## config.mk

```make
export PLATFORM = asap7
export DESIGN_NAME = game_flow_ctrl
export DESIGN_NICKNAME = d
export VERILOG_FILES = /design/src/rtl/game_flow_ctrl_pkg.sv /design/src/rtl/game_flow_ctrl_level_timer.sv /design/src/rtl/game_flow_ctrl.sv
export SDC_FILE = /design/constraint.sdc
export NUM_CORES = 1
export LEC_CHECK = 0
export BUFFER_PORTS_ARGS = -buffer_cell BUFx2_ASAP7_75t_R
export CORE_MARGIN = 1
export CORE_UTILIZATION = 55
export CORNER = TC
export CTS_BUF_LIST = BUFx4_ASAP7_75t_R
export DETAILED_ROUTE_END_ITERATION = 6
export PLACE_DENSITY = 0.78
export SLEW_MARGIN = 20
export SYNTH_ARGS = -nofsm -noshare
export SYNTH_HDL_FRONTEND = slang
export SYNTH_SLANG_ARGS = --single-unit
```

## constraint.sdc

```tcl
# times in ps, capacitances in fF
create_clock -name clk -period 290 [get_ports clk]
set_input_delay 58 -clock clk [delete_from_list [all_inputs] [get_ports clk]]
set_output_delay 58 -clock clk [all_outputs]
set_load 1 [all_outputs]
```

## src/rtl/game_flow_ctrl_pkg.sv

```systemverilog
// Shared game definitions: state encoding and gameplay timing constants.
package game_flow_ctrl_pkg;

  typedef enum logic [2:0] {
    ST_IDLE  = 3'd0,
    ST_PLAY  = 3'd1,
    ST_DYING = 3'd2,
    ST_OVER  = 3'd3,
    ST_WIN   = 3'd4
  } game_state_t;

  localparam logic [1:0] LIVES_INIT     = 2'd3;
  localparam logic [8:0] TIME_INIT      = 9'd300;
  localparam logic [5:0] FRAMES_PER_SEC = 6'd60;
  localparam logic [6:0] DEATH_FRAMES   = 7'd120;
  localparam int         START_BIT      = 5;

endpackage

```

## src/rtl/game_flow_ctrl_level_timer.sv

```systemverilog
// Level countdown: divides frame ticks into seconds and counts time_left down,
// flagging the tick that takes the last second to zero.
module level_timer
  import game_flow_ctrl_pkg::*;
(
  input  logic       clk,
  input  logic       rst,
  input  logic       load,
  input  logic       enable,
  input  logic       frame_tick,
  output logic [8:0] time_left,
  output logic       expire
);

  logic [5:0] frame_cnt;
  logic       sec_done;

  assign sec_done = enable && frame_tick && (frame_cnt == FRAMES_PER_SEC - 6'd1);
  // Combinational so the controller leaves PLAY on the very tick that hits zero.
  assign expire   = sec_done && (time_left == 9'd1);

  always_ff @(posedge clk) begin
    if (rst) begin
      frame_cnt <= '0;
      time_left <= '0;
    end else if (load) begin
      frame_cnt <= '0;
      time_left <= TIME_INIT;
    end else if (enable && frame_tick) begin
      if (sec_done) begin
        frame_cnt <= '0;
        if (time_left != 9'd0) begin
          time_left <= time_left - 9'd1;
        end
      end else begin
        frame_cnt <= frame_cnt + 6'd1;
      end
    end
  end

endmodule

```

## src/rtl/game_flow_ctrl.sv

```systemverilog
// Top-level game flow: start/play/death/game-over/win sequencing, lives
// bookkeeping and level restart pulses; every output is registered.
module game_flow_ctrl
  import game_flow_ctrl_pkg::*;
(
  input  logic       clk,
  input  logic       rst,
  input  logic [5:0] movement,
  input  logic       frame_tick,
  input  logic       mario_dead,
  input  logic       flag_reached,
  input  logic       Win_end,
  input  logic       E_end,
  output logic       over,
  output logic       success,
  output logic       playing,
  output logic       freeze,
  output logic       level_rst,
  output logic [1:0] lives,
  output logic [8:0] time_left
);

  game_state_t state, next_state;
  logic        start_prev;
  logic        start_evt;
  logic [6:0]  death_cnt, death_cnt_nxt;
  logic [1:0]  lives_nxt;
  logic        level_rst_nxt;
  logic        timer_load;
  logic        timer_enable;
  logic        timer_expire;
  logic        death_done;
  logic        unused_movement;

  assign start_evt       = movement[START_BIT] && !start_prev;
  assign death_done      = frame_tick && (death_cnt == DEATH_FRAMES - 7'd1);
  assign unused_movement = ^(movement & ~(6'b1 << START_BIT));

  // A tick arriving with a death or flag event belongs to the new state, not the clock.
  assign timer_enable = (state == ST_PLAY) && !flag_reached && !mario_dead;

  level_timer u_level_timer (
    .clk        (clk),
    .rst        (rst),
    .load       (timer_load),
    .enable     (timer_enable),
    .frame_tick (frame_tick),
    .time_left  (time_left),
    .expire     (timer_expire)
  );

  always_comb begin
    next_state    = state;
    lives_nxt     = lives;
    death_cnt_nxt = '0;
    timer_load    = 1'b0;
    level_rst_nxt = 1'b0;
    unique case (state)
      ST_IDLE: begin
        if (start_evt) begin
          next_state    = ST_PLAY;
          lives_nxt     = LIVES_INIT;
          timer_load    = 1'b1;
          level_rst_nxt = 1'b1;
        end
      end
      ST_PLAY: begin
        if (flag_reached) begin
          next_state = ST_WIN;
        end else if (mario_dead || timer_expire) begin
          next_state = ST_DYING;
        end
      end
      ST_DYING: begin
        if (death_done) begin
          if (lives <= 2'd1) begin
            lives_nxt  = 2'd0;
            next_state = ST_OVER;
          end else begin
            lives_nxt     = lives - 2'd1;
            timer_load    = 1'b1;
            level_rst_nxt = 1'b1;
            next_state    = ST_PLAY;
          end
        end else if (frame_tick) begin
          death_cnt_nxt = death_cnt + 7'd1;
        end else begin
          death_cnt_nxt = death_cnt;
        end
      end
      ST_OVER: begin
        if (start_evt && E_end) begin
          next_state = ST_IDLE;
        end
      end
      ST_WIN: begin
        if (start_evt && Win_end) begin
          next_state = ST_IDLE;
        end
      end
      default: begin
        next_state = ST_IDLE;
      end
    endcase
  end

  // Status outputs are decoded from next_state so they line up with the registered state.
  always_ff @(posedge clk) begin
    if (rst) begin
      state      <= ST_IDLE;
      start_prev <= 1'b0;
      death_cnt  <= '0;
      lives      <= '0;
      over       <= 1'b0;
      success    <= 1'b0;
      playing    <= 1'b0;
      freeze     <= 1'b0;
      level_rst  <= 1'b0;
    end else begin
      state      <= next_state;
      start_prev <= movement[START_BIT];
      death_cnt  <= death_cnt_nxt;
      lives      <= lives_nxt;
      over       <= (next_state == ST_OVER);
      success    <= (next_state == ST_WIN);
      playing    <= (next_state == ST_PLAY);
      freeze     <= (next_state == ST_DYING);
      level_rst  <= level_rst_nxt;
    end
  end

endmodule
```

==> After elaboration in Yosys (flattened, before gate mapping) <==
Cells that the tools add are included.
{ "totals": {"out_inout_bits": 16, "inputBits": 13, "word_cells": 76, "regBits": 33} }
{ "op_classes": {"eq_ne": 13, "add_sub_neg": 4, "reduce_logical": 24, "order_cmp": 1, "muxes": 21, "n_bitwise": 1} }
{ "op_table": {"columns": ["operator", "count"], "rows": [
  ["2-to-1 mux 9 bit", 4],
  ["2-to-1 mux 3 bit", 6],
  ["one-hot mux 3 bit (5 select lines)", 1],
  ["equality test 3 x 2 -> 1 bit, second input constant", 4],
  ["equality test 9 x 1 -> 1 bit, second input constant", 1],
  ["logical AND 1 bit", 9],
  ["AND reduction 3 bit", 3],
  ["nonzero test 9 bit", 1],
  ["subtractor 9 x 1 -> 9 bit, second input constant", 1],
  ["2-to-1 mux 2 bit", 4],
  ["nonzero test 2 bit", 4],
  ["adder 7 x 1 -> 7 bit, second input constant", 1],
  ["equality test 7 bit, second input constant", 1],
  ["adder 6 x 1 -> 6 bit, second input constant", 1],
  ["equality test 3 x 1 -> 1 bit, second input constant", 2],
  ["equality test 3 bit, second input constant", 2],
  ["equality test 6 bit, second input constant", 1],
  ["2-to-1 mux 6 bit", 1],
  ["inequality test 2 bit, second input constant", 2],
  ["one-hot mux 2 bit (2 select lines)", 1],
  ["zero test 1 bit", 3],
  ["zero test 3 bit", 1],
  ["2-to-1 mux 1 bit", 3],
  ["OR reduction 3 bit", 1],
  ["6 further kinds", 6]
]} }

==> Logic depth before layout (Yosys ltp) <==
Gate-level depths: netlist of run 1.
{ "logic_depth": {"ltp_word": 11, "ltp_mapped": 7, "mapped_depth_nobuf": 5} }

==> Modules after synthesis <==
A second synthesis of run 1 with hierarchy kept.
{ "hier_totals": {"cells_unflattened": 184, "hier_area_um2": 23.634} }
{ "by_module_without_submodules": {"columns": ["module", "area_each_um2", "n_inst", "seq_area_each_um2", "cells_each"], "rows": [
  ["level_timer", 12.116, 1, 4.374, 98],
  ["game_flow_ctrl", 11.518, 1, 4.957, 86]
]} }

==> Worst setup path after synthesis of run 1 <==
OpenSTA, ideal clock, no wires.
{ "synth_timing": {"kind": "reg2reg", "start": "register, netlist name success", "end": "register u_level_timer.time_left[2]", "path_buffers": 1, "setup_time_ps": 20.0, "t_arrival_ps": 243.9, "synth_period_minus_slack_ps": 263.9, "slack_ps": 26.1, "t_required_ps": 270.0, "path_stages_with_launch": 7, "cell_sequence": "DFFHQNx1 INVx4 OR5x1 BUFx6f OR4x1 AOI211x1 OA31x2"} }
{ "synth_rtl": {"columns": ["item", "line", "source"], "rows": [
  ["end signal, assigned", "game_flow_ctrl_level_timer.sv:33", "time_left <= time_left - 9'd1;"],
  ["end, declared", "game_flow_ctrl_level_timer.sv:11", "output logic [8:0] time_left,"]
]} }

==> qor.txt, run 1 <==
Ys Warns -> 1
Chip width -> 8.641 µm
Critical path peak fanout -> 10
Hold-fix buffers at CTS -> 0
Hold crit path type -> in -> reg
Net Sw Frac -> 0.2833
Slew @ Worst Pin -> 72.36 ps
Status -> complete, no violations
Top cell type's share of synthesized area -> 0.3846
Final Slew Violations -> 0
Total CTS buffers -> 5
Routed vias/inst -> 6.356
Residual DRC count -> 0
Routed M4 length -> 34 µm
Via count -> 1716
First-pass GRT wire length -> 714 µm
Vias in the first global route -> 1714
TritonCTS clock tree -> built
NumNets Final -> 234
M2 WL -> 157 µm
Synth Cell Area -> 24.26 µm²
Setup violators final -> 0
# fillers -> 225
Routed wl M3 -> 219 µm
WS Path Type -> reg -> reg
Area grow syn2layout -> 16.53%
F_max -> 3649 MHz
Comb power frac -> 0.195
Syn_area_per_cell -> 0.1297 µm²
Post-cts sizing count -> 0
H-tree depth -> 2
Final Skew -> 3.398 ps
Synth async-reset ratio -> 0
Leading area contributor after synthesis -> DFFHQNx1
Core area -> 42.69 µm²
Unrepaired setup endpoints after global routing -> false
Netlist cell types -> 34
Root Driver -> BUFx4
Routability Congestion -> 0.5098
CTS clk-pin slew, worst paths -> 21 ps
CP arrival -> 317 ps
DR WL/cell -> 1.574 µm
Synth top area cells -> DFFHQNx1 38%, AND3x1 5.8%, INVx1 5.2%, OR4x1 4.6%, OA21x2 4.2%
Sequential fraction of the synthesis area -> 0.3846
Share of cells above drive strength 1 -> 0.3604
Skew-Pair Late Insertion Delay -> 55 ps
Buffers on Ports -> 23
Tmin final -> 274.0 ps
Flops & latches, synth -> 32
Req. time, crit path -> 333 ps
Switching pwr -> 0.07887 mW
Grt ovf -> 0
Internal Pwr Total -> 0.1996 mW
1st-iter DRT viols -> 20
Final hold vios -> 0
Max Cap Viol -> 0
Largest net degree at the start of global routing -> 11
Inst Count DP -> 262
Dpl ws -> 8.484 ps
Leakage Power -> 25.56 nW
Fin Setup TNS -> 0 ps
Full die area -> 74.67 µm²
Post-Syn Nets -> 200
Clock group share of total power -> 0.285
Worst hold margin -> 25.56 ps
Num Clock Sinks -> 32
Num rows -> 24
DP HPWL -> 337.8 µm
Reg power frac -> 0.521
ANT nets after route -> 0
Crit start category -> flop
Final worst path period share -> 0.9449
Antenna Cells -> 0
Finished Layout Cells -> 270
VDD IR max -> 2135 µV
Starting Density -> 0.5683
Power density cells -> 9849 nW/µm²
TritonRoute pass-1 iters -> 2
Ports -> 29
Setup Buffers After CTS -> 0
Endpoint type of the worst setup path -> flop
Final WL -> 425 µm
GRT Total Usage -> 0.07384
Die height -> 8.641 µm
Maximum clock insertion buffer count -> 2
Syn Inst Count -> 187
Main synth FF type -> DFFHQNx1
Worst slew margin -> 0.7739
PnR worst setup slack -> 15.98 ps
## Yosys cell counts, drive strengths merged (2+ instances only)
master,number
AND4,5
OA211,2
OA21,10
AND3,18
NAND2,10
AO21,2
NOR2,3
DFFHQN,32
OAI21,4
AND2,12
OA31,2
OR5,4
AND5,6
BUF,4
AOI211,3
XNOR2,7
OR2,3
OR3,8
AOI21,5
OR4,13
INV,32
## kinds of logic after synthesis
group	count (synthesis)	share of synthesized area
xor+xnor	8	0.05529
compound gates	28	0.1418
flops	32	0.3846
buf+inv	36	0.07993
simple gates	83	0.3383
## area by class of cell
class | instances | area, µm² | area share
tap | 48 | 1.400 | 0.04951
sequential | 32 | 9.331 | 0.3301
clock buffer | 5 | 0.5103 | 0.01805
timing repair buffer | 31 | 2.377 | 0.08406
multi-input combinational | 119 | 12.99 | 0.4595
inverter | 32 | 1.487 | 0.05260
clock inverter | 3 | 0.1750 | 0.006189
## power by group through the flow
stage                     sequential [mW]  combinational, mW  clock, mW
after floorplan                     0.150             0.0416          0
after detailed placement            0.150             0.0542          0
after CTS                           0.145             0.0544     0.0800
final                               0.145             0.0542     0.0793
after global placement              0.150             0.0533          0
after global routing                0.145             0.0568     0.0828
## path summary, 6_finish.rpt
check	from	to	slack (ps)	cells past startpoint
setup / recovery	success	u_level_timer.time_left[2]	16	5
hold / removal	rst	u_level_timer.time_left[8]	26	2
setup reg to reg	success	u_level_timer.time_left[2]	16	5
hold reg to reg	death_cnt[2]	death_cnt[2]	68	2
## through the flow
| stage | cell area (µm²) | power, mW | utilization |
|---|---|---|---|
| 2_1_floorplan | 24.26 | 0.1917 | - |
| 4_1_cts | 28.27 | 0.2795 | 0.6622 |
| 5_1_grt | 28.27 | 0.2848 | 0.6622 |
| 6_report | 28.27 | 0.2784 | 0.6622 |
| 3_5_place_dp | 27.59 | 0.2045 | 0.6462 |
| 3_3_place_gp | 27.59 | 0.2034 | 0.6462 |
## critical path: stages (launching register included)
cell and delay (ps):
DFFHQNx1 66, INVx4 12, OR5x1 71, OR4x1 52
AOI211x1 26, OA31x2 33
## cell usage in the layout, fill, tap and decap left out, drive strengths merged, types with 3 or more instances in the layout
| master | n |
|---|---|
| NAND2 | 10 |
| OR3 | 8 |
| NOR2 | 3 |
| OR5 | 4 |
| AND4 | 5 |
| XNOR2 | 7 |
| DFFHQN | 32 |
| AOI21 | 5 |
| INV | 35 |
| AOI211 | 3 |
| OR4 | 13 |
| OAI21 | 4 |
| AND2 | 12 |
| BUF | 36 |
| OR2 | 3 |
| AND5 | 6 |
| OA21 | 10 |
| AND3 | 18 |
## sequential cells by signal, summed over array words and instances, names as in the netlist, 2 cells and up
| register | cells |
|---|---|
| death_cnt | 7 |
| u_level_timer.time_left | 9 |
| lives | 2 |
| state | 2 |
| u_level_timer.frame_cnt | 6 |
## per-layer routing
layer,track usage,share of wire
M7,0,0
M6,0,0
M5,0.03022,0.033
M4,0.02613,0.080
M3,0.1560,0.52
M2,0.1454,0.37
No activity file was read; power rests on OpenSTA's default activity.
==> run 2: changes to the inputs <==
- CORE_ASPECT_RATIO: not set -> 0.75
- SYNTH_HIERARCHICAL: not set -> 1
- SYNTH_MINIMUM_KEEP_SIZE: not set -> 0
==> run 2 against run 1 <==
- the flow now finishes with violations (setup timing)
- count of clock-buffer cells in the layout unchanged
- flip-flop and latch count stayed put
- area after synthesis decreased by 2.6%
- utilization rose by 6.7 points
- hold slack worse by 1.4 ps
- via count increased by 5.2%
- design area up 4.5%
- clock power is 3.5% lower
- synthesized cell count down 1.6%
- highest routed layer unchanged
==> qor.txt, run 2 <==
Syn Inst Count -> 184 (-1.6%)
Largest net degree at the start of global routing -> 12 (+1)
Slew @ Worst Pin -> 74.13 ps (+1.774 ps)
Netlist cell types -> 31 (-8.8%)
Internal Pwr Total -> 0.1882 mW (-5.7%)
Endpoint type of the worst setup path -> flop
Fin Setup TNS -> -87.76 ps (-87.76 ps)
Tmin final -> 315.7 ps (+41.65 ps)
Final hold vios -> 0 (unchanged)
Unrepaired setup endpoints after global routing -> true
VDD IR max -> 3097 µV (+45%)
Routed vias/inst -> 6.423 (+1.1%)
NumNets Final -> 254 (+8.5%)
Crit. path cell count -> 11 (+6)
Leakage Power -> 30.32 nW (+19%)
Adder-cell share of the synthesized area -> 0 (unchanged)
Total CTS buffers -> 5 (unchanged)
TritonRoute pass-1 iters -> 4 (+2)
Routability Congestion -> 0.5267 (+3.3%)
Max FFs per register -> 9 (unchanged)
Multi-input gate area in the final layout -> 12.64 µm² (-2.7%)
Comb power frac -> 0.155 (-0.040)
Flops & latches, synth -> 32 (unchanged)
Num Clock Sinks -> 32 (unchanged)
Reg power frac -> 0.545 (+0.024)
CTS clk-pin slew, worst paths -> 21 ps (about the same)
Clock group share of total power -> 0.300 (+0.015)
Area grow syn2layout -> 25.05%
WHS Path Cells -> 2 (unchanged)
XOR/XNOR share of the synthesized area -> 0.04750 (-0.007787)
Buffers on Ports -> 23 (unchanged)
Final Slew Violations -> 0 (unchanged)
Regs by FF count -> u_level_timer/time_left x9, death_cnt x7, u_level_timer/frame_cnt x6
Grt ovf -> 0 (unchanged)
Family with the most delay on the worst path -> simple AND/OR/NAND/NOR gates
CP arrival -> 360 ps (+43 ps)
Finished Layout Cells -> 281 (+4.1%)
Slowest cell on crit path -> DFFHQNx1
Ports -> 29 (unchanged)
R2R cell count -> 11 (+6)
DP HPWL -> 350 µm (+3.6%)
Maximum clock insertion buffer count -> 2 (unchanged)
Register Area -> 9.331 µm² (unchanged)
ANT nets after route -> 0 (unchanged)
Full die area -> 73.46 µm² (-1.6%)
Leading area contributor after synthesis -> DFFHQNx1
Req. time, crit path -> 335 ps (+2 ps)
Critical path peak fanout -> 3 (-7)
Routed M4 length -> 34 µm (unchanged)
TritonCTS clock tree -> built
Hold crit path type -> in -> reg
WS Path Type -> reg -> reg
Die height -> 7.677 µm (-11%)
Power density cells -> 8616 nW/µm² (-13%)
PnR worst setup slack -> -25.68 ps (-41.65 ps)
Via count -> 1805 (+5.2%)
Final Cell Area -> 29.55 µm² (+4.5%)
Placement-stage cell area -> 28.75 µm² (+4.2%)
Skew-Pair Late Insertion Delay -> 55 ps (about the same)
Commonest non-fill, non-tap cell in the layout -> DFFHQNx1
Final Skew -> 4.022 ps (+0.6244 ps)
# fillers -> 215 (-4.4%)
Crit-path cells -> INVx2 > AND4x1 > AND2x2 > NAND2x2 > NOR3x2 > AND2x4 > AND4x1 > OR2x2 > AO21x1 > OA21x2 > OA21x2
Root Driver -> BUFx4
Crit start category -> flop
1st-iter DRT viols -> 46 (+130%)
First-pass GRT wire length -> 723 µm (+1.3%)
F_max -> 3168 MHz (-13%)
Post-synthesis compound-gate area fraction -> 0.1709 (+0.02906)
GRT Total Usage -> 0.07782 (+0.003986)
Synth cell count leaders -> 32 x DFFHQNx1, 25 x INVx1, 17 x AND2x2, 14 x AND3x1, 12 x OA21x2
Main synth FF type -> DFFHQNx1
Syn_area_per_cell -> 0.1284 µm² (-1.0%)
Leading cell types in the layout, fill and taps excluded -> 32 x DFFHQNx1, 31 x BUFx3, 24 x INVx1
Buffers & Inverters on Critical Path -> 1 (unchanged)
Net Sw Frac -> 0.2608 (-0.02250)
Ys Warns -> 33 (+32)
Worst slew margin -> 0.7683 (-0.005545)
Switching pwr -> 0.06640 mW (-16%)
Top cell type's share of synthesized area -> 0.3948 (+0.01020)
Post-synthesis simple-gate area fraction -> 0.3091 (-0.02927)
Antenna Cells -> 0 (unchanged)
Failing checks -> setup timing
Max Cap Viol -> 0 (unchanged)
Synth async-reset ratio -> 0 (unchanged)
Setup violators final -> 5 (+5)
Inst Count DP -> 274 (+4.6%)
Critical path's largest stage delay -> 58 ps (-13 ps)
Dpl ws -> -49.65 ps (-58.13 ps)
Final WL -> 432 µm (+1.6%)
Residual DRC count -> 0 (unchanged)
Status -> finished with violations
Sequential fraction of the synthesis area -> 0.3948 (+0.01020)
Count leader, synth -> DFFHQNx1
H-tree depth -> 2 (unchanged)
Post-Syn Nets -> 197 (-1.5%)
Synth top area cells -> DFFHQNx1 39%, AND2x2 6.3%, AND3x1 5.2%, OA21x2 5.2%, INVx1 4.6%
Synth Cell Area -> 23.63 µm² (-2.6%)
Num rows -> 20 (-17%)
Chip width -> 9.569 µm (+11%)
Setup Buffers After CTS -> 0 (unchanged)
Final worst path period share -> 1.089 (+0.1436)
Starting Density -> 0.5831 (+0.01479)
Routed wl M3 -> 190 µm (-13%)
Largest family of logic cells by synthesized area -> simple AND/OR/NAND/NOR gates
Share of cells above drive strength 1 -> 0.4813 (+0.1210)
Top layer in use -> M5
DR WL/cell -> 1.537 µm (-2.3%)
Largest Register -> u_level_timer/time_left
M2 WL -> 188 µm (+20%)
Core area -> 40.53 µm² (-5.1%)
Vias in the first global route -> 1744 (+1.8%)
run 2: changes by cell type in the layout (fill, tap and decap cells not counted), moves of 5 or more:
cell / delta
OR4x1: -6
AND2x2: +5
AO21x1: +7
BUFx3: +23
INVx1: -5
run 2: area by class of cell:
class / count / share of cell area
Clock buffer: 5 / 0.01727
Clock inverter: 2 / 0.003947
Inverter: 30 / 0.04736
Multi-Input combinational cell: 118 / 0.4277
Sequential cell: 32 / 0.3157
Tap cell: 40 / 0.03947
Timing Repair Buffer: 54 / 0.1485
run 2: timing repair:
action	in CTS	in global routing
resized for setup	1	2
setup endpoints to repair	10	15
pin swaps	5	2
hold buffers	0	0
cloned	0	0
run 2: final timing paths:
kind / from / endpoint / slack [ps]
min: rst / u_level_timer/time_left[3] / 24
max reg2reg: state[0] / over / -26
max: state[0] / over / -26
min reg2reg: death_cnt[2] / death_cnt[2] / 68
run 2: power by group through the flow:
stage	clock network [mW]	logic, mW	registers (mW)
5_1_grt	0.0823	0.0412	0.139
3_5_place_dp	0	0.0392	0.144
4_1_cts	0.0774	0.0394	0.139
2_1_floorplan	0	0.0240	0.145
3_3_place_gp	0	0.0387	0.144
6_report	0.0765	0.0395	0.139
run 2: cell families after synthesis:
family / Yosys count
simple gates: 74
compound gates: 37
buf+inv: 34
flops: 32
xor+xnor: 7
run 2: layer usage:
metal	vias up	GRT usage
M7	-	0
M6	0	0
M5	0	0.03106
M4	19	0.03025
M3	92	0.1369
M2	957	0.1864
M1	737	-
run 2: worst register-to-register path: cells and delay by family, from the launching register on:
family / cells / stage delay [ps]
flip-flops: 1 / 58
AND/OR/NAND/NOR: 7 / 164
buffers and inverters: 1 / 13
AO/OA/AOI/OAI: 3 / 72
run 2: per-stage QoR:
stage / hold WS (ps) / total power, mW / utilization
after floorplan: 52.71 / 0.1687 / -
after CTS: 23.71 / 0.2556 / 0.7252
after global routing: 23.79 / 0.2624 / 0.7291
after detailed placement: 67.78 / 0.1831 / 0.7094
final: 24.14 / 0.2546 / 0.7291
after global placement: 65.53 / 0.1824 / 0.7094
